Note: the PDK is modified. The flow below ran on ASAP7 with modified .lib files, in which the cells' delays, pin capacitances and power were randomly rescaled. The results are therefore not those of the original ASAP7. The other PDK files (.lef, .gds, wire RC) are unchanged.

**src/rtl/fnd_scan_ctrl.sv**
```systemverilog
// fnd_scan_ctrl: 4-digit multiplexed 7-segment (FND) display controller.
// A binary value arrives through a single-cycle load request. It is converted
// to BCD by shift-add-3 over BIN_W cycles, and all digits are then committed
// to the display registers together. The shared active-low segment lines are
// time-multiplexed across the active-low digit commons. Each digit stays
// enabled for SCAN_DIV clocks.
// Optional feature macro: FND_LZB_EN (leading-zero blanking of upper digits).
// Timing: load sampled at edge E0 -> busy high after E0+1, new display
// registers and busy low after E0+BIN_W+2. busy is high for BIN_W+1 cycles.

module fnd_scan_ctrl #(
  parameter int N_DIGITS = 4,
  parameter int SCAN_DIV = 50000,
  parameter int BIN_W    = 14
) (
  input  logic                clk,
  input  logic                rst,
  input  logic                load,
  input  logic [BIN_W-1:0]    bin_in,
  output logic                busy,
  output logic [6:0]          seg,
  output logic [N_DIGITS-1:0] com
);

  localparam int PW    = (SCAN_DIV > 1) ? $clog2(SCAN_DIV) : 1;
  localparam int CW    = (BIN_W > 1) ? $clog2(BIN_W) : 1;
  localparam int IW    = (N_DIGITS > 1) ? $clog2(N_DIGITS) : 1;
  localparam int BCD_W = 4 * N_DIGITS;

  localparam logic [BIN_W-1:0] MAX_VAL   = BIN_W'(9999);
  localparam logic [PW-1:0]    PRESC_TOP = PW'(SCAN_DIV - 1);
  localparam logic [CW-1:0]    CNT_TOP   = CW'(BIN_W - 1);
  localparam logic [IW-1:0]    IDX_TOP   = IW'(N_DIGITS - 1);
  localparam logic [6:0]       SEG_OFF   = 7'b1111111;

  typedef enum logic [1:0] {
    IDLE   = 2'd0,
    CONV   = 2'd1,
    COMMIT = 2'd2
  } state_t;

  // Decimal digit to active-low {g,f,e,d,c,b,a}. Non-decimal nibbles stay dark.
  function automatic logic [6:0] seg_decode(input logic [3:0] d);
    logic [6:0] s;
    case (d)
      4'd0:    s = 7'b1000000;
      4'd1:    s = 7'b1111001;
      4'd2:    s = 7'b0100100;
      4'd3:    s = 7'b0110000;
      4'd4:    s = 7'b0011001;
      4'd5:    s = 7'b0010010;
      4'd6:    s = 7'b0000010;
      4'd7:    s = 7'b1111000;
      4'd8:    s = 7'b0000000;
      4'd9:    s = 7'b0011000;
      default: s = SEG_OFF;
    endcase
    return s;
  endfunction

  // ---------------------------------------------------------------------------
  // State
  // ---------------------------------------------------------------------------
  state_t              state_q, state_d;
  logic                load_q, load_d;     // accepted request, one cycle
  logic [BIN_W-1:0]    bin_q, bin_d;       // saturated captured value
  logic [BIN_W-1:0]    sh_q, sh_d;         // binary shift register
  logic [BCD_W-1:0]    bcd_q, bcd_d;       // BCD accumulator
  logic [CW-1:0]       cnt_q, cnt_d;       // conversion step counter
  logic                busy_q, busy_d;
  logic [BCD_W-1:0]    disp_q, disp_d;     // committed display digits
  logic [PW-1:0]       presc_q, presc_d;
  logic [IW-1:0]       idx_q, idx_d;
  logic [6:0]          seg_q, seg_d;
  logic [N_DIGITS-1:0] com_q, com_d;

  logic                accept;
  logic [BCD_W-1:0]    bcd_adj;
  logic [3:0]          cur_digit;
  logic [N_DIGITS-1:0] blank;

  // Request capture: a load is taken only when nothing is in flight, so a
  // load while busy is dropped rather than queued.
  always_comb begin
    // NOTE: every signal driven here gets a default first so that no path
    // leaves it unassigned; otherwise synthesis infers a latch.
    accept = load && !busy_q && !load_q;
    load_d = accept;
    bin_d  = bin_q;
    if (accept) begin
      bin_d = (bin_in > MAX_VAL) ? MAX_VAL : bin_in;
    end
  end

  // Conversion FSM: next-state, shift-add-3 datapath and commit.
  always_comb begin
    state_d = state_q;
    sh_d    = sh_q;
    bcd_d   = bcd_q;
    cnt_d   = cnt_q;
    disp_d  = disp_q;
    bcd_adj = bcd_q;

    for (int i = 0; i < N_DIGITS; i++) begin
      if (bcd_q[4*i +: 4] >= 4'd5) begin
        bcd_adj[4*i +: 4] = bcd_q[4*i +: 4] + 4'd3;
      end
    end

    case (state_q)
      IDLE: begin
        if (load_q) begin
          sh_d    = bin_q;
          bcd_d   = '0;
          cnt_d   = '0;
          state_d = CONV;
        end
      end
      CONV: begin
        bcd_d = {bcd_adj[BCD_W-2:0], sh_q[BIN_W-1]};
        sh_d  = {sh_q[BIN_W-2:0], 1'b0};
        cnt_d = cnt_q + 1'b1;
        if (cnt_q == CNT_TOP) begin
          state_d = COMMIT;
        end
      end
      COMMIT: begin
        // All digits change together; partial results never reach the display.
        disp_d  = bcd_q;
        state_d = IDLE;
      end
      default: begin
        state_d = IDLE;
      end
    endcase

    busy_d = (state_d != IDLE);
  end

  // Scan timing: prescaler wraps at SCAN_DIV-1 and steps the digit index.
  // A commit does not disturb this; the new value simply appears on the
  // digit currently being scanned.
  always_comb begin
    presc_d = presc_q + 1'b1;
    idx_d   = idx_q;
    if (presc_q == PRESC_TOP) begin
      presc_d = '0;
      idx_d   = (idx_q == IDX_TOP) ? '0 : idx_q + 1'b1;
    end
  end

  // Leading-zero blanking: a digit goes dark when it and every higher digit
  // are zero. The units digit always shows.
`ifdef FND_LZB_EN
  always_comb begin
    blank = '0;
    for (int i = N_DIGITS - 1; i > 0; i--) begin
      if (i == N_DIGITS - 1) begin
        blank[i] = (disp_q[4*i +: 4] == 4'd0);
      end else begin
        blank[i] = blank[i+1] && (disp_q[4*i +: 4] == 4'd0);
      end
    end
  end
`else
  assign blank = '0;
`endif

  // Output decode for the digit selected by the current scan index.
  always_comb begin
    cur_digit = disp_q[4*idx_q +: 4];
    seg_d     = blank[idx_q] ? SEG_OFF : seg_decode(cur_digit);
    com_d     = ~(N_DIGITS'(1) << idx_q);
  end

  // State register with synchronous active-high reset.
  always_ff @(posedge clk) begin
    // NOTE: sequential state uses non-blocking assignments so every register
    // samples pre-edge values regardless of statement order.
    if (rst) begin
      state_q <= IDLE;
      load_q  <= 1'b0;
      bin_q   <= '0;
      sh_q    <= '0;
      bcd_q   <= '0;
      cnt_q   <= '0;
      busy_q  <= 1'b0;
      // NOTE: the display registers are reset on purpose: after reset the
      // display must read 0, even if a conversion was in progress.
      disp_q  <= '0;
      presc_q <= '0;
      idx_q   <= '0;
      seg_q   <= SEG_OFF;
      com_q   <= '1;
    end else begin
      state_q <= state_d;
      load_q  <= load_d;
      bin_q   <= bin_d;
      sh_q    <= sh_d;
      bcd_q   <= bcd_d;
      cnt_q   <= cnt_d;
      busy_q  <= busy_d;
      disp_q  <= disp_d;
      presc_q <= presc_d;
      idx_q   <= idx_d;
      seg_q   <= seg_d;
      com_q   <= com_d;
    end
  end

  assign busy = busy_q;
  assign seg  = seg_q;
  assign com  = com_q;

endmodule

```
**config.mk**
```make
export PLATFORM = asap7
export DESIGN_NAME = fnd_scan_ctrl
export DESIGN_NICKNAME = d
export VERILOG_FILES = /design/src/rtl/fnd_scan_ctrl.sv
export SDC_FILE = /design/constraint.sdc
export NUM_CORES = 1
export LEC_CHECK = 0
export BUFFER_PORTS_ARGS = -buffer_cell BUFx4_ASAP7_75t_R
export CAP_MARGIN = 20
export CORE_ASPECT_RATIO = 1.2
export CORE_MARGIN = 2
export CORE_UTILIZATION = 55
export CORNER = TC
export DETAILED_ROUTE_END_ITERATION = 16
export HOLD_SLACK_MARGIN = 8.0
export PLACE_DENSITY = 0.75
export RECOVER_POWER = 100
export SYNTH_ARGS = -nofsm -noshare
export SYNTH_HDL_FRONTEND = slang
export SYNTH_SLANG_ARGS = --single-unit
export TC_NLDM_LIB_FILES = /design/modified/asap7sc7p5t_AO_RVT_TT_nldm_211120.lib /design/modified/asap7sc7p5t_INVBUF_RVT_TT_nldm_220122.lib /design/modified/asap7sc7p5t_OA_RVT_TT_nldm_211120.lib /design/modified/asap7sc7p5t_SIMPLE_RVT_TT_nldm_211120.lib /design/modified/asap7sc7p5t_SEQ_RVT_TT_nldm_220123.lib
```
**constraint.sdc**
```tcl
# times in ps, capacitances in fF
create_clock -name clk -period 570 [get_ports clk]
set_input_delay 57 -clock clk [delete_from_list [all_inputs] [get_ports clk]]
set_output_delay 57 -clock clk [all_outputs]
set_load 2 [all_outputs]
```
**asap7_excerpts/config.mk**
```make
# From asap7/config.mk (excerpt)
# The design's config.mk overrides what is set with ?=.
export DONT_USE_CELLS          = *x1p*_ASAP7* *xp*_ASAP7*
export DONT_USE_CELLS          += SDF* ICG*
export MIN_ROUTING_LAYER       ?= M2
export MIN_CLK_ROUTING_LAYER   ?= M4
export MAX_ROUTING_LAYER       ?= M7
```
**asap7_excerpts/tech.lef**
```lef
# From asap7/lef/asap7_tech_1x_201209.lef (excerpt)
LAYER M1
  TYPE ROUTING ;
  DIRECTION VERTICAL ;
  PITCH 0.036 ;
  WIDTH 0.018 ;
END M1
LAYER M2
  TYPE ROUTING ;
  DIRECTION HORIZONTAL ;
  WIDTH 0.018 ;
  PITCH 0.045 0.036 ;
END M2
LAYER M3
  TYPE ROUTING ;
  DIRECTION VERTICAL ;
  PITCH 0.036 ;
  WIDTH 0.018 ;
END M3
LAYER M4
  TYPE ROUTING ;
  DIRECTION HORIZONTAL ;
  PITCH 0.048 ;
  WIDTH 0.024 ;
END M4
LAYER M5
  TYPE ROUTING ;
  DIRECTION VERTICAL ;
  PITCH 0.048 ;
  WIDTH 0.024 ;
END M5
LAYER M6
  TYPE ROUTING ;
  DIRECTION HORIZONTAL ;
  PITCH 0.064 ;
  WIDTH 0.032 ;
END M6
LAYER M7
  TYPE ROUTING ;
  DIRECTION VERTICAL ;
  PITCH 0.064 ;
  WIDTH 0.032 ;
  TYPE ROUTING ;
  DIRECTION VERTICAL ;
END M7
# From asap7/lef/asap7sc7p5t_28_R_1x_220121a.lef (excerpt)
SITE asap7sc7p5t
  CLASS CORE ;
  SIZE 0.054 BY 0.270 ;
END asap7sc7p5t
```
**asap7_excerpts/setRC.tcl**
```tcl
# From asap7/setRC.tcl (excerpt)
# kohm/um and fF/um, for estimates until the routed wires are extracted.
set_layer_rc -layer M2 -resistance 4.62311E-02 -capacitance 1.84542E-01
set_layer_rc -layer M3 -resistance 3.63251E-02 -capacitance 1.53955E-01
set_layer_rc -layer M4 -resistance 2.03083E-02 -capacitance 1.89434E-01
set_layer_rc -layer M5 -resistance 1.93005E-02 -capacitance 1.71593E-01
set_layer_rc -layer M6 -resistance 1.18619E-02 -capacitance 1.76146E-01
set_layer_rc -layer M7 -resistance 1.25311E-02 -capacitance 1.47030E-01
set_wire_rc -signal -resistance 3.23151E-02 -capacitance 1.73323E-01
set_wire_rc -clock -resistance 5.13971E-02 -capacitance 1.44549E-01
```
**asap7_excerpts/modified/cells.lib**
```liberty
/* modified .lib (not the original values) */
/* Excerpt of the modified library that the flow read. Cells: for some kinds of gate, the type with
   the most total area after synthesis (run 1). It also covers part of the worst setup path after
   synthesis (run 1). Some of that path's arcs have their delay table, with only the index points
   near the path's slews and loads. Of an arc's conditions, only those that set its delay on the
   path are kept. The other tables are samples, cut to their first index points. All files have the
   units and conditions of the first. Everything else is left out. */
/* /design/modified/asap7sc7p5t_AO_RVT_TT_nldm_211120.lib (modified) */
library (asap7sc7p5t_AO_RVT_TT_nldm_211120) {
  delay_model : table_lookup;
  capacitive_load_unit (1,ff);
  leakage_power_unit : "1pW";
  time_unit : "1ps";
  voltage_unit : "1V";
  nom_voltage : 0.7;
  lu_table_template (delay_template_7x7_x1) {
    variable_1 : input_net_transition;
    variable_2 : total_output_net_capacitance;
  }
  cell (AO21x1_ASAP7_75t_R) {
    area : 0.08748;
    leakage_power () {
      value : 185.639;
    }
    pin (Y) {
      direction : output;
      function : "(A1 * A2) + (B)";
      timing () {
        related_pin : "A1";
        timing_sense : positive_unate;
        timing_type : combinational;
        cell_rise (delay_template_7x7_x1) {
          index_1 ("5, 10");
          index_2 ("0.72, 1.44");
          values ( \
            "11.6117, 13.8907", \
            "12.3832, 14.6612" \
          );
        }
      }
    }
    pin (A1) {
      direction : input;
      capacitance : 0.633868;
    }
    pin (A2) {
      direction : input;
      capacitance : 0.649823;
    }
    pin (B) {
      direction : input;
      capacitance : 0.65064;
    }
  }
}
/* /design/modified/asap7sc7p5t_INVBUF_RVT_TT_nldm_220122.lib (modified) */
library (asap7sc7p5t_INVBUF_RVT_TT_nldm_211120) {
  lu_table_template (delay_template_7x7_x1) {
    variable_1 : input_net_transition;
    variable_2 : total_output_net_capacitance;
  }
  cell (BUFx2_ASAP7_75t_R) {
    area : 0.0729;
    leakage_power () {
      value : 215.553;
    }
    pin (Y) {
      direction : output;
      function : "A";
      timing () {
        related_pin : "A";
        timing_sense : positive_unate;
        timing_type : combinational;
        cell_rise (delay_template_7x7_x1) {
          index_1 ("5, 10");
          index_2 ("1.44, 2.88");
          values ( \
            "14.5682, 17.4205", \
            "16.0975, 18.8898" \
          );
        }
      }
    }
    pin (A) {
      direction : input;
      capacitance : 0.507565;
    }
  }
  cell (INVx1_ASAP7_75t_R) {
    area : 0.04374;
    leakage_power () {
      value : 61.3906;
    }
    pin (Y) {
      direction : output;
      function : "!A";
      timing () {
        related_pin : "A";
        timing_sense : negative_unate;
        timing_type : combinational;
        cell_rise (delay_template_7x7_x1) {
          index_1 ("5, 10");
          index_2 ("0.72, 1.44, 2.88");
          values ( \
            "7.87415, 11.219, 17.7561", \
            "9.91727, 13.2421, 19.7367" \
          );
        }
      }
    }
    pin (A) {
      direction : input;
      capacitance : 0.836903;
    }
  }
}
/* /design/modified/asap7sc7p5t_OA_RVT_TT_nldm_211120.lib (modified) */
library (asap7sc7p5t_OA_RVT_TT_nldm_211120) {
  lu_table_template (delay_template_7x7_x1) {
    variable_1 : input_net_transition;
    variable_2 : total_output_net_capacitance;
  }
  power_lut_template (power_template_7x7_x1) {
    variable_1 : input_transition_time;
    variable_2 : total_output_net_capacitance;
  }
  cell (OA211x2_ASAP7_75t_R) {
    area : 0.11664;
    leakage_power () {
      value : 136.264;
    }
    pin (Y) {
      direction : output;
      function : "(A1 * B * C) + (A2 * B * C)";
      timing () {
        related_pin : "A1";
        timing_sense : positive_unate;
        timing_type : combinational;
        cell_rise (delay_template_7x7_x1) {
          index_1 ("5, 10");
          index_2 ("1.44, 2.88, 5.76");
          values ( \
            "18.4949, 21.4383, 26.3526", \
            "19.4855, 22.4326, 27.341" \
          );
        }
      }
      internal_power () {
        related_pin : "C";
        when : "(!A1 * A2 * B)";
        rise_power (power_template_7x7_x1) {
          index_1 ("5, 10, 20");
          index_2 ("1.44, 2.88, 5.76");
          values ( \
            "0.138663, 0.143217, 0.149037", \
            "0.13721, 0.141868, 0.148087", \
            "0.136176, 0.140476, 0.146321" \
          );
        }
      }
    }
    pin (A1) {
      direction : input;
      capacitance : 0.663805;
    }
    pin (A2) {
      direction : input;
      capacitance : 0.702995;
    }
    pin (B) {
      direction : input;
      capacitance : 0.535584;
    }
    pin (C) {
      direction : input;
      capacitance : 0.550057;
    }
  }
}
/* /design/modified/asap7sc7p5t_SIMPLE_RVT_TT_nldm_211120.lib (modified) */
library (asap7sc7p5t_SIMPLE_RVT_TT_nldm_211120) {
  lu_table_template (delay_template_7x7_x1) {
    variable_1 : input_net_transition;
    variable_2 : total_output_net_capacitance;
  }
  power_lut_template (power_template_7x7_x1) {
    variable_1 : input_transition_time;
    variable_2 : total_output_net_capacitance;
  }
  cell (AND2x2_ASAP7_75t_R) {
    area : 0.08748;
    leakage_power () {
      value : 278.602;
    }
    pin (Y) {
      direction : output;
      function : "(A * B)";
    }
    pin (A) {
      direction : input;
      capacitance : 0.550992;
    }
    pin (B) {
      direction : input;
      capacitance : 0.600007;
    }
  }
  cell (AND2x4_ASAP7_75t_R) {
    area : 0.1458;
    pin (Y) {
      direction : output;
      function : "(A * B)";
      timing () {
        related_pin : "B";
        timing_sense : positive_unate;
        timing_type : combinational;
        cell_rise (delay_template_7x7_x1) {
          index_1 ("5, 10, 20, 40");
          index_2 ("2.88, 5.76");
          values ( \
            "23.718, 28.2806", \
            "25.6272, 30.1741", \
            "29.6889, 34.2242", \
            "35.9062, 40.555" \
          );
        }
      }
    }
    pin (A) {
      direction : input;
      capacitance : 1.16601;
    }
    pin (B) {
      direction : input;
      capacitance : 1.12452;
    }
  }
  cell (NAND2x1_ASAP7_75t_R) {
    area : 0.08748;
    leakage_power () {
      value : 170.61;
    }
    pin (Y) {
      direction : output;
      function : "(!A) + (!B)";
      timing () {
        related_pin : "A";
        timing_sense : negative_unate;
        timing_type : combinational;
        cell_rise (delay_template_7x7_x1) {
          index_1 ("5, 10");
          index_2 ("0.72, 1.44");
          values ( \
            "11.5186, 14.8088", \
            "13.4227, 16.8209" \
          );
        }
      }
      internal_power () {
        related_pin : "B";
        rise_power (power_template_7x7_x1) {
          index_1 ("5, 10");
          index_2 ("0.72, 1.44");
          values ( \
            "0.205529, 0.213704", \
            "0.197443, 0.203849" \
          );
        }
      }
    }
    pin (A) {
      direction : input;
      capacitance : 1.15851;
    }
    pin (B) {
      direction : input;
      capacitance : 1.15869;
    }
  }
  cell (NOR2x1_ASAP7_75t_R) {
    area : 0.08748;
    leakage_power () {
      value : 103.399;
    }
    pin (Y) {
      direction : output;
      function : "(!A * !B)";
      timing () {
        related_pin : "A";
        timing_sense : negative_unate;
        timing_type : combinational;
        cell_rise (delay_template_7x7_x1) {
          index_1 ("5, 10, 20");
          index_2 ("0.72, 1.44, 2.88");
          values ( \
            "9.49606, 12.3667, 18.0219", \
            "11.0345, 13.9278, 19.6124", \
            "13.4771, 16.6966, 22.4117" \
          );
        }
      }
    }
    pin (A) {
      direction : input;
      capacitance : 1.23167;
    }
    pin (B) {
      direction : input;
      capacitance : 1.25113;
    }
  }
  cell (OR3x1_ASAP7_75t_R) {
    area : 0.08748;
    leakage_power () {
      value : 165.961;
    }
    pin (Y) {
      direction : output;
      function : "(A) + (B) + (C)";
    }
    pin (A) {
      direction : input;
      capacitance : 0.739386;
    }
    pin (B) {
      direction : input;
      capacitance : 0.691328;
    }
    pin (C) {
      direction : input;
      capacitance : 0.691685;
    }
  }
  cell (OR5x1_ASAP7_75t_R) {
    area : 0.11664;
    pin (Y) {
      direction : output;
      function : "(A) + (B) + (C) + (D) + (E)";
      timing () {
        related_pin : "E";
        timing_sense : positive_unate;
        timing_type : combinational;
        cell_fall (delay_template_7x7_x1) {
          index_1 ("20, 40, 80, 160");
          index_2 ("0.72, 1.44, 2.88");
          values ( \
            "57.6136, 62.9997, 71.6628", \
            "61.458, 66.8604, 75.5112", \
            "67.2262, 72.7285, 81.5001", \
            "74.6336, 80.3891, 89.4217" \
          );
        }
      }
    }
    pin (A) {
      direction : input;
      capacitance : 0.645826;
    }
    pin (B) {
      direction : input;
      capacitance : 0.587084;
    }
    pin (C) {
      direction : input;
      capacitance : 0.585008;
    }
    pin (D) {
      direction : input;
      capacitance : 0.585795;
    }
    pin (E) {
      direction : input;
      capacitance : 0.63243;
    }
  }
  cell (OR5x2_ASAP7_75t_R) {
    area : 0.13122;
    pin (Y) {
      direction : output;
      function : "(A) + (B) + (C) + (D) + (E)";
      timing () {
        related_pin : "E";
        timing_sense : positive_unate;
        timing_type : combinational;
        cell_fall (delay_template_7x7_x1) {
          index_1 ("40, 80");
          index_2 ("2.88, 5.76");
          values ( \
            "79.883, 89.5511", \
            "86.1621, 95.9285" \
          );
        }
      }
    }
    pin (A) {
      direction : input;
      capacitance : 0.646381;
    }
    pin (B) {
      direction : input;
      capacitance : 0.586847;
    }
    pin (C) {
      direction : input;
      capacitance : 0.584542;
    }
    pin (D) {
      direction : input;
      capacitance : 0.58644;
    }
    pin (E) {
      direction : input;
      capacitance : 0.632741;
    }
  }
  cell (XNOR2x1_ASAP7_75t_R) {
    area : 0.17496;
    pin (Y) {
      direction : output;
      function : "(A * B) + (!A * !B)";
      timing () {
        related_pin : "B";
        timing_sense : negative_unate;
        timing_type : combinational;
        when : "!A";
        cell_rise (delay_template_7x7_x1) {
          index_1 ("20, 40");
          index_2 ("0.72, 1.44");
          values ( \
            "11.0388, 13.508", \
            "13.861, 16.7937" \
          );
        }
      }
    }
    pin (A) {
      direction : input;
      capacitance : 1.86906;
    }
    pin (B) {
      direction : input;
      capacitance : 1.86511;
    }
  }
  cell (XNOR2x2_ASAP7_75t_R) {
    area : 0.16038;
    leakage_power () {
      value : 307.498;
    }
    pin (Y) {
      direction : output;
      function : "(A * B) + (!A * !B)";
    }
    pin (A) {
      direction : input;
      capacitance : 1.19637;
    }
    pin (B) {
      direction : input;
      capacitance : 1.15663;
    }
  }
}
/* /design/modified/asap7sc7p5t_SEQ_RVT_TT_nldm_220123.lib (modified) */
library (asap7sc7p5t_SEQ_RVT_TT_nldm_220123) {
  lu_table_template (delay_template_7x7) {
    variable_1 : input_net_transition;
    variable_2 : total_output_net_capacitance;
  }
  power_lut_template (passive_power_template_7x1) {
    variable_1 : input_transition_time;
  }
  cell (DFFHQNx1_ASAP7_75t_R) {
    area : 0.2916;
    leakage_power () {
      value : 266.495;
    }
    pin (QN) {
      direction : output;
      function : "IQN";
      timing () {
        related_pin : "CLK";
        timing_sense : non_unate;
        timing_type : rising_edge;
        cell_fall (delay_template_7x7) {
          index_1 ("5, 10");
          index_2 ("1.44, 2.88, 5.76, 11.52");
          values ( \
            "35.9467, 41.8509, 50.6736, 65.322", \
            "37.1802, 43.085, 51.908, 66.5528" \
          );
        }
      }
    }
    pin (CLK) {
      direction : input;
      capacitance : 0.607662;
      internal_power () {
        when : "(!D * !QN)";
        fall_power (passive_power_template_7x1) {
          index_1 ("5, 10");
          values ( \
            "0.550884, 0.547589" \
          );
        }
      }
    }
    pin (D) {
      direction : input;
      capacitance : 0.715292;
    }
    ff (IQN,IQNN) {
      clocked_on : "CLK";
      next_state : "!D";
    }
  }
}
```
The following results are with the modified .lib, not the original.
Word-level counts from Yosys, hierarchy flattened
Memory sizes are Yosys's and may differ from the RTL's. A register that Yosys moved wholly into a read port is not among the register bits.
Index checks and enable logic that the tools add are counted.

cells by class
  magnitude comparators = 6
  reduce and logical (&&, ||, !) cells = 10
  bitwise gates (word level) = 1
  shift-type cells = 2
  muxes and demuxes = 17
  eq/ne operators = 6
  $add $sub $neg = 7

operators by type and width
  kind                   number
  $pmux 16 s2            1
  $mux 14                2
  $pmux 14 s2            1
  $add 16x1->16 const B  1
  $eq 16x16->1 const B   1
  $ge 4x3->1 const B     4
  $mux 16                1
  $mux 4                 4
  $shiftx 16x5->4        1
  $gt 14x14->1 const B   1
  $add 4x2->4 const B    3
  $pmux 4 s2             1
  $mux 2                 3
  $add 4x1->4 const B    1
  $eq 2x2->1 const B     2
  $eq 4x4->1 const B     1
  $not 4->4              1
  $pmux 2 s2             1
  $reduce_bool 2->1      2
  $reduce_or 2->1        2
  $shl 1x2->4 const A    1
  $add 3x2->3 const B    1
  $lt 2x3->1 const B     1
  $mux 3                 1
  9 further kinds        11

word-level totals
  output and inout port bits = 12
  memories kept = 1
  word-level logic and storage cells = 61
  bits of input ports = 17
  bits in registers = 90
  ROM bits = 112

memory list
  name              words  width  rd ports  clocked after memory_dff  write ports  RTL line  source
  (name not given)  16     7      1         1                         0            45        case (d)

Logic depth before layout (Yosys ltp)
Gate-level depths: netlist (run 1).

  depth after elaboration = 4
  mapped depth = 7

Worst setup path before layout (run 1)
Ideal clock, no wire load.

  path type = flip-flop to flip-flop
  start point = register presc_q[1]
  end point = register presc_q[15]
  required time = 556.5 ps
  setup slack = 236.8 ps
  setup time = 13.5 ps
  buffers on the path = 0
  stages on the path, launching flop included = 6
  arrival = 319.7 ps
  path through = DFFHQNx1 OR5x1 OR5x2 OR5x1 XNOR2x1 AND2x4

between the ends
  longest elaborated chain between the ends = 2

RTL lines
  item                                                                   RTL line  source
  start: declaration                                                     72        logic [PW-1:0] presc_q, presc_d;
  start signal: assignment                                               204       presc_q <= presc_d;
  parallel branches: the longest is 2 deep, another holds $add 16x1->16  --

Several ways; the timed one is not identified.
A chain may end at the register's enable or synchronous reset.

Final worst setup path (run 1)
  start point = register state_q[0]
  end point = register busy_q (netlist: busy)

between the ends
  longest elaborated chain between the ends = 3

RTL lines
  item                                RTL line  source
  start: declaration                  64        state_t state_q, state_d;
  start signal: assignment            196       state_q <= state_d;
  $eq 2x1->1 (tied with other cells)  110       case (state_q)
  $pmux 2 s2 (*)                      110
  $reduce_bool 2->1 (*)               137       busy_d = (state_d != IDLE);
  end signal: assignment              202       busy_q <= busy_d;
  end: declaration                    70        logic busy_q, busy_d;

Mark *: on every way between the ends. The rest lies on a longest branch, timed or not.

The excerpt's cells in the synthesized netlist (run 1)
instances and area
  library cell      number  area (um^2)
  DFFHQNx1          97      28.285
  NAND2x1           48      4.199
  OA211x2           35      4.082
  BUFx2             46      3.353
  AO21x1            30      2.624
  INVx1             57      2.493
  AND2x2            28      2.449
  OR3x1             21      1.837
  NOR2x1            12      1.050
  XNOR2x2           6       0.962
  OR5x1             3       0.350
  XNOR2x1           1       0.175
  AND2x4            1       0.146
  OR5x2             1       0.131
  other types (21)  133     16.432
  total             519     68.570

Slew, load and delay along the worst setup path after synthesis (run 1)
Ideal clock, no wire load.

start of the path
  path type = flip-flop to flip-flop
  clock arrival at the launching flip-flop = 0.0 ps

arcs
  library cell  arc        edges         input slew (ps)  fanout  output load (fF)  cell delay (ps)  arrival at the output (ps)
  DFFHQNx1      CLK to QN  rise to fall  0.0              5       4.45              45.4             45.4
  OR5x1         B to Y     fall to fall  31.9             5       3.75              73.1             118.5
  OR5x2         E to Y     fall to fall  44.3             7       5.11              88.0             206.5
  OR5x1         E to Y     fall to fall  40.1             2       2.52              73.3             279.9
  XNOR2x1       B to Y     fall to rise  34.6             1       1.12              14.7             294.6
  AND2x4        B to Y     rise to rise  17.3             1       0.72              25.2             319.7

end of the path
  arrival = 319.7 ps
  required time = 556.5 ps
  setup slack = 236.8 ps

The following results are with the modified .lib, not the original.
==> results.yml, run 1 <==
sta:
  slew_headroom_pct: 22.3
  fin_crit_sh_pct: 71.0
  rsz0062_at_grt: "false"
  hold_slack_ps: 21.7
  setup_viol: 0
  final.setup.tns_ps: 0
  worstMarginPinSlew_ps: 249
  skew_ps: 4.66
  hold_viol: 0
  drv_slew: 0
  finalCriticalPeriod_ps: 404
  clock.fmax_ghz: 2.47
cts:
  cts_setup_buffers: 0
  htree_levels: 3
  cts_tree: "built"
  cts.path.max_buffers: 2
  cts_made_buffers: 9
  clock-sinks: 97
  cts_hold_buf: 0
  clock_latency_ps: 57
  cts.clk_slew.worst_paths_ps: 28
  ctsResizeCount: 0
  clock_tree.root_cell: "BUFx4"
worst_setup_path:
  path_class: "reg2reg"
  crit_required_ps: 617
  worst-path-max-fanout: 23
  critPathArrivalTime_ps: 452
  start_kind: "register"
  endpoint_kind: "register"
logic_synthesis:
  syn_area_um2: 68.6
  yosysSeqAreaShare_pct: 41.3
  synthTopCellsByArea: "DFFHQNx1, NAND2x1, OA211x2, BUFx2, AO21x1"
  syn_area_per_cell_um2: 0.132
  syn-instance-count: 519
  synth_top_area_share_pct: 41.3
  synth_fp_nets: 536
  synth_warnings: 1
  ys_types: 35
  yosysTopAreaCell: "DFFHQNx1"
  ys_ff_latch: 97
detailed_routing:
  dr.pass1.iters: 4
  wl_m2_um: 431
  via_count: 4281
  drc: 0
  wl_per_cell_um: 1.78
  dr_wl_m3_um: 545
  routed_wl_mm: 1.08
  routed_via_density: 7.06
  first_iter_violations: 228
  wl_m4_um: 74
  ant_nets: 0
global_routing:
  grtUsageTotal_pct: 5.83
  grt_pass1_vias: 4031
  grt_overflow: 0
  grt_max_degree: 38
  grt_pass1_wl_mm: 1.80
pwr:
  ir_drop_mv: 1.71
  p_leak_uw: 0.0876
  seqPwrFrac_pct: 57.0
  p_switching_uw: 111
  p_sw_share_pct: 30.5
  cellPowerDensity_mw_per_mm2: 5040
  p_clk_share_pct: 32.6
  p_comb_share_pct: 10.5
  internal_power_uw: 253
die:
  fp.coreArea_um2: 120
  dieArea_um2: 230
  die_w_um: 14.2
  core.rowCount: 44
  fp.dieH_um: 16.2
  start_util_pct: 57.2
  pin_count: 29
final_layout:
  final_area_um2: 72.2
  layout_commonest_cell: "DFFHQNx1"
  insertedDiodeCount: 0
  area_delta_synth_final_pct: 5.25
  fin_nets: 531
  layout_common_cells: "DFFHQNx1, INVx1, NAND2x1, BUFx4, OA211x2"
  drive_gt1_share_pct: 29.2
flow_run:
  cap_violations: 0
status:
  status: "complete, no violations"
placed_design:
  place_area_um2: 70.8
  routabilityCongestion: 0.529
  dp_hpwl_um: 773
  port-buffer-count: 28
hold_path:
  hold_class: "in2reg"
[final timing paths]
path / startpoint / to / slack (ps) / depth (start not counted)
hold reg to reg: sh_q[12]$_SDFFE_PP0P_ / sh_q[12]$_SDFFE_PP0P_ / 41 / 1
setup reg to reg: state_q[0]$_SDFF_PP0_ / busy$_SDFF_PP0_ / 166 / 5
hold / removal: bin_in[0] / bin_q[0]$_SDFFE_PP0P_ / 22 / 2
setup / recovery: state_q[0]$_SDFF_PP0_ / busy$_SDFF_PP0_ / 166 / 5
[per-stage QoR]
stage	total power [µW]	setup WS [ps]	cells	utilization (%)
2_1_floorplan	248	237	519	-
3_3_place_gp	254	196	591	59.0
3_5_place_dp	254	193	591	59.0
4_1_cts	365	191	606	60.2
5_1_grt	373	154	606	60.2
6_report	364	166	606	60.2
[critical path, stage by stage, from the launching register on]
cell and delay, ps:
DFFHQNx1 36, BUFx2 47, INVx1 43, AND2x2 83, OR2x2 114, AND2x2 54
[flip-flops by register name, summed over array words and instances, names as in the netlist, 2 cells and up]
name / cells
presc_q: 16
idx_q: 2
com: 4
seg: 7
bin_q: 14
sh_q: 14
state_q: 2
cnt_q: 4
disp_q: 16
bcd_q: 16
[Yosys cell counts (all sizes together)]
cell type and number:
OA211 35, AOI21 17, AND4 4, DFFHQN 97, AO21 30, NAND3 4
AOI221 1, AND5 1, NOR3 1, XOR2 2, OR5 4, OA21 16
AND3 19, INV 57, OAI22 12, AO22 14, XNOR2 7, OA22 2
NOR2 12, BUF 47, OR3 21, AO211 3, AND2 29, OR4 5
AO31 1, NAND2 48, OAI21 3, AO221 13, AOI211 4, OR2 10
[power by group through the flow]
stage                     registers, µW  logic (µW)  clock network [µW]
final                               207        38.2                 118
after global routing                208        40.3                 125
after CTS                           207        38.6                 119
after detailed placement            215        38.5                   0
after global placement              215        38.1                   0
after floorplan                     214        34.5                   0
[final cells by class]
cell class | count | area (µm²)
repair buffers | 31 | 3.05
clock buffers | 10 | 1.12
inverters | 57 | 2.49
clock inverters | 5 | 0.379
multi-input cells | 318 | 34.3
flip-flops and latches | 97 | 28.3
well taps | 88 | 2.57
fillers | 631 | 47.8
[cell families after synthesis]
family | share of synthesized area, %
flip-flops | 41.3
AO/OA/AOI/OAI | 26.7
buffers and inverters | 8.74
AND/OR/NAND/NOR | 21.2
XOR/XNOR | 2.13
[layer usage]
metal / up-vias / global-route usage [%] / share of wire, %
M7: - / 0 / 0
M2: 2319 / 12.5 / 40
M1: 1772 / - / -
M6: 0 / 0 / 0
M4: 28 / 1.93 / 6.9
M5: 0 / 2.08 / 2.7
M3: 162 / 11.8 / 50
No activity file was read; power rests on OpenSTA's default activity.
==> run 2, diff against run 1 <==
--- a/config.mk
+++ b/config.mk
@@ -13,7 +13,7 @@
 export CORNER = TC
 export DETAILED_ROUTE_END_ITERATION = 16
 export HOLD_SLACK_MARGIN = 8.0
-export PLACE_DENSITY = 0.75
+export PLACE_DENSITY = 0.78
 export RECOVER_POWER = 100
 export SYNTH_ARGS = -nofsm -noshare
 export SYNTH_HDL_FRONTEND = slang
==> constraint.sdc (replaced) <==
# times in ps, capacitances in fF
create_clock -name clk -period 330 [get_ports clk]
set_input_delay 33 -clock clk [delete_from_list [all_inputs] [get_ports clk]]
set_output_delay 33 -clock clk [all_outputs]
set_load 2 [all_outputs]
The following results are with the modified .lib, not the original.
==> results.yml, run 2 (synthesis results as in run 1) <==
status:
  status: "complete, no violations"
global_routing:
  grt_overflow: 0
  grtUsageTotal_pct: 6.06
  grt_pass1_vias: 4318
  grt_max_degree: 38
  grt_pass1_wl_mm: 1.88
hold_path:
  hold_depth: 3
  hp-start: "bin_in[0]"
  hold_class: "in2reg"
  worstHoldEndpoint: "bin_q[0]$_SDFFE_PP0P_"
worst_setup_path:
  slowest_delay_ps: 69
  crit_buf_inv: 1
  r2r_cells: 6
  endpoint_kind: "register"
  start_kind: "register"
  path_class: "reg2reg"
  cp_slowest_cell: "OR5x2"
  critPathArrivalTime_ps: 356
  path_cells: "OR5x1 > OR5x2 > BUFx2 > OR3x1 > NAND2x1 > AND3x1"
  crit_cells: 6
  crit_required_ps: 377
  r2r_end: "presc_q[11]$_SDFF_PP0_"
  path_delay_family: "simple AND/OR/NAND/NOR gates"
  r2r_slack_ps: 21
  timing.rr.start: "presc_q[3]$_SDFF_PP0_"
  worst-path-max-fanout: 5
sta:
  final.setup.tns_ps: 0
  slew_headroom_pct: 48.8
  skew_ps: 4.50
  rsz0062_at_grt: "false"
  drv_slew: 0
  hold_viol: 0
  finalCriticalPeriod_ps: 309
  setup_viol: 0
  worstMarginPinSlew_ps: 164
  fin_crit_sh_pct: 93.6
  clock.fmax_ghz: 3.24
placed_design:
  routabilityCongestion: 0.536
  port-buffer-count: 28
  dp_hpwl_um: 796
  place_area_um2: 72.5
detailed_routing:
  ant_nets: 0
  routed_via_density: 6.99
  first_iter_violations: 86
  via_count: 4432
  wl_per_cell_um: 1.76
  drc: 0
  dr.pass1.iters: 4
  routed_wl_mm: 1.12
cts:
  cts_tree: "built"
  htree_levels: 3
  cts.clk_slew.worst_paths_ps: 27
  clock_tree.root_cell: "BUFx4"
  clock_latency_ps: 58
  cts_made_buffers: 9
  cts_setup_buffers: 0
  cts_hold_buf: 8
  ctsResizeCount: 0
  cts.path.max_buffers: 2
  clock-sinks: 97
pwr:
  design_power_total_uw: 645
  ir_drop_mv: 3.54
  p_leak_uw: 0.0926
  cellPowerDensity_mw_per_mm2: 8660
final_layout:
  fin_nets: 558
  drive_gt1_share_pct: 33.0
  layout_commonest_cell: "DFFHQNx1"
  final_area_um2: 74.4
  fillers: 622
  reg.largest.list: "bcd_q: 16 flops, disp_q: 16 flops, presc_q: 16 flops"
  area_delta_synth_final_pct: 8.57
  layout_common_cells: "DFFHQNx1, INVx1, NAND2x1, BUFx4, OA211x2"
  insertedDiodeCount: 0
die:
  fp.dieH_um: 16.2
  core.rowCount: 44
  dieArea_um2: 230
  pin_count: 29
  start_util_pct: 57.2
  fp.coreArea_um2: 120
  die_w_um: 14.2
flow_run:
  cap_violations: 0
-- run 2: cell type report --
cell class                      count  area [µm²]  share of cell area [%]
Timing Repair Buffer               58        5.13                    6.89
Sequential cell                    97        28.3                    38.0
Multi-Input combinational cell    318        34.3                    46.1
Clock buffer                       11        1.33                    1.78
Inverter                           57        2.49                    3.35
Tap cell                           88        2.57                    3.45
Clock inverter                      5       0.350                   0.470
-- run 2: metrics by stage --
| step | hold WS [ps] | setup slack, ps | utilization, % | std cells |
|---|---|---|---|---|
| 3_3_place_gp | 41.2 | 28.1 | 60.4 | 610 |
| 2_1_floorplan | 39.0 | 0.852 | - | 519 |
| 3_5_place_dp | 40.2 | 23.8 | 60.4 | 610 |
| 4_1_cts | 10.6 | 23.6 | 62.3 | 634 |
| 6_report | 12.2 | 21.1 | 62.1 | 634 |
| 5_1_grt | 8.80 | 13.0 | 62.1 | 634 |
-- run 2: tightest hold or removal path, stage by stage --
cell and delay [ps]:
BUFx2 13, BUFx4 20, OA21x2 16
-- run 2: where the power goes --
part | switching (µW) | internal, µW | leakage, µW
combinational | 44.1 | 29.7 | 0.0646
clock | 140 | 75.2 | 0.00310
sequential | 9.35 | 347 | 0.0249
-- run 2: worst max-delay path by stage --
stage	startpoint	end
after floorplan	presc_q[0]$_SDFF_PP0_	presc_q[15]$_SDFF_PP0_
after global placement	presc_q[4]$_SDFF_PP0_	presc_q[11]$_SDFF_PP0_
after detailed placement	presc_q[4]$_SDFF_PP0_	presc_q[11]$_SDFF_PP0_
after CTS	presc_q[4]$_SDFF_PP0_	presc_q[11]$_SDFF_PP0_
after global routing	presc_q[3]$_SDFF_PP0_	presc_q[11]$_SDFF_PP0_
final	presc_q[3]$_SDFF_PP0_	presc_q[11]$_SDFF_PP0_
-- run 2: metal layers --
layer	vias up	routed length, µm	track usage, %	share of wire [%]
M1	1826	-	-	-
M2	2430	405	11.9	36
M3	150	604	13.0	54
M4	26	84	2.77	7.5
M5	0	20	1.68	1.8
M6	0	0	0	0
M7	-	0	0	0
==> run 3, diff against run 2 <==
--- a/config.mk
+++ b/config.mk
@@ -12,9 +12,11 @@
 export CORE_UTILIZATION = 55
 export CORNER = TC
 export DETAILED_ROUTE_END_ITERATION = 16
-export HOLD_SLACK_MARGIN = 8.0
+export GPL_ROUTABILITY_DRIVEN = 0
+export HOLD_SLACK_MARGIN = 2.0
 export PLACE_DENSITY = 0.78
 export RECOVER_POWER = 100
+export REMOVE_ABC_BUFFERS = 1
 export SYNTH_ARGS = -nofsm -noshare
 export SYNTH_HDL_FRONTEND = slang
 export SYNTH_SLANG_ARGS = --single-unit
The following results are with the modified .lib, not the original.
==> results.yml, run 3 (synthesis results as in run 1) <==
flow_run:
  cap_violations: 0
die:
  core.rowCount: 44
  pin_count: 29
  fp.coreArea_um2: 120
  start_util_pct: 57.2
  dieArea_um2: 230
  fp.dieH_um: 16.2
  die_w_um: 14.2
pwr:
  p_comb_share_pct: 11.3
  ir_drop_mv: 3.01
  internal_power_uw: 449
  p_clk_share_pct: 32.4
  p_leak_uw: 0.0918
  seqPwrFrac_pct: 56.3
  p_sw_share_pct: 29.2
  cellPowerDensity_mw_per_mm2: 8580
  p_switching_uw: 185
placed_design:
  port-buffer-count: 28
  place_ws_ps: 20.3
  dp_hpwl_um: 768
  dp.cells: 608
cts:
  clock-sinks: 97
  cts_tree: "built"
  clock_latency_ps: 57
  clock_tree.root_cell: "BUFx4"
  cts.clk_slew.worst_paths_ps: 29
  cts_made_buffers: 9
  cts.path.max_buffers: 2
  ctsResizeCount: 0
  htree_levels: 3
detailed_routing:
  wl_per_cell_um: 1.70
  routed_via_density: 6.88
  ant_nets: 0
  dr.pass1.iters: 4
  wl_m2_um: 389
  via_count: 4308
  drc: 0
  dr.max_layer_used: "M5"
  dr_wl_m3_um: 571
  first_iter_violations: 133
  wl_m4_um: 84
  routed_wl_mm: 1.07
global_routing:
  grt_pass1_wl_mm: 1.80
  grt_overflow: 0
  grt_max_degree: 49
  grt_pass1_vias: 4089
  grtUsageTotal_pct: 5.80
worst_setup_path:
  path_class: "reg2reg"
  start_kind: "register"
  crit_required_ps: 378
  r2r_slack_ps: 17
  critPathArrivalTime_ps: 361
  worstSetupStartpoint: "presc_q[4]$_SDFF_PP0_"
  r2r_end: "presc_q[11]$_SDFF_PP0_"
  r2r_cells: 6
  timing.rr.start: "presc_q[4]$_SDFF_PP0_"
  worst-path-max-fanout: 5
  endpoint_kind: "register"
hold_path:
  worstHoldEndpoint: "bin_q[1]$_SDFFE_PP0P_"
  hold_depth: 2
  hp-start: "bin_in[1]"
  hold_class: "in2reg"
final_layout:
  fillers: 636
  drive_gt1_share_pct: 32.0
  fin_nets: 551
  layout_common_cells: "DFFHQNx1, INVx1, NAND2x1, BUFx4, OA211x2"
  area_delta_synth_final_pct: 7.72
  reg.largest.list: "bcd_q: 16 flops, disp_q: 16 flops, presc_q: 16 flops"
  layout_commonest_cell: "DFFHQNx1"
  insertedDiodeCount: 0
  final_cells: 626
sta:
  finalCriticalPeriod_ps: 313
  drv_slew: 0
  clock.fmax_ghz: 3.20
  hold_viol: 0
  skew_ps: 4.74
  worstMarginPinSlew_ps: 164
  fin_crit_sh_pct: 94.8
  setup_slack_ps: 17.1
  slew_headroom_pct: 48.6
  setup_viol: 0
  rsz0062_at_grt: "false"
status:
  status: "complete, no violations"
run 3: what timing repair did:
action | 4_1_cts | 5_1_grt
hold endpoints to repair | 1 | 2
hold buffers | 1 | 2
setup buffers | 0 | 0
run 3: area by class of cell:
type	instances	area [µm²]	area share (%)
repair buffers	51	4.67	6.32
well taps	88	2.57	3.47
clock inverters	3	0.204	0.276
flip-flops and latches	97	28.3	38.3
multi-input cells	318	34.3	46.4
clock buffers	12	1.36	1.84
inverters	57	2.49	3.38
run 3: worst max-delay path by stage:
stage                              to  slack [ps]  cells past startpoint
2_1_floorplan   state_q[0]$_SDFF_PP0_         -52                      4
4_1_cts        presc_q[11]$_SDFF_PP0_          23                      6
3_3_place_gp   presc_q[11]$_SDFF_PP0_          24                      6
3_5_place_dp   presc_q[11]$_SDFF_PP0_          20                      6
6_report       presc_q[11]$_SDFF_PP0_          17                      6
5_1_grt        presc_q[11]$_SDFF_PP0_          11                      6
run 3: worst max-delay path: stages (launching register included):
cell	delay, ps
DFFHQNx1	46
OR5x1	64
OR5x2	74
BUFx2	26
OR3x1	44
NAND2x1	16
AND3x1	33
run 3: metrics by stage:
stage | cell area [µm²] | setup TNS [ps] | power, µW | hold slack [ps] | utilization [%]
after floorplan | 65.1 | -900 | 420 | 29.2 | -
after global placement | 72.3 | 0 | 442 | 40.6 | 60.3
after detailed placement | 72.3 | 0 | 443 | 40.4 | 60.3
after CTS | 73.9 | 0 | 637 | 3.74 | 61.6
after global routing | 73.9 | 0 | 650 | 2.17 | 61.6
final | 73.9 | 0 | 634 | 5.38 | 61.6
run 3: power groups by stage:
stage | Sequential, µW | Combinational, µW | Clock (µW)
floorplan | 373 | 47.7 | 0
global placement | 371 | 71.6 | 0
detailed placement | 371 | 72.6 | 0
CTS | 357 | 73.0 | 207
global route | 357 | 75.3 | 217
finish | 357 | 71.6 | 206
run 3: layer usage:
metal  vias to the layer above  track usage, %
M7                           -               0
M6                           0               0
M5                           0            1.63
M4                          18            2.26
M3                         137            12.6
M2                        2342            11.5
M1                        1811               -
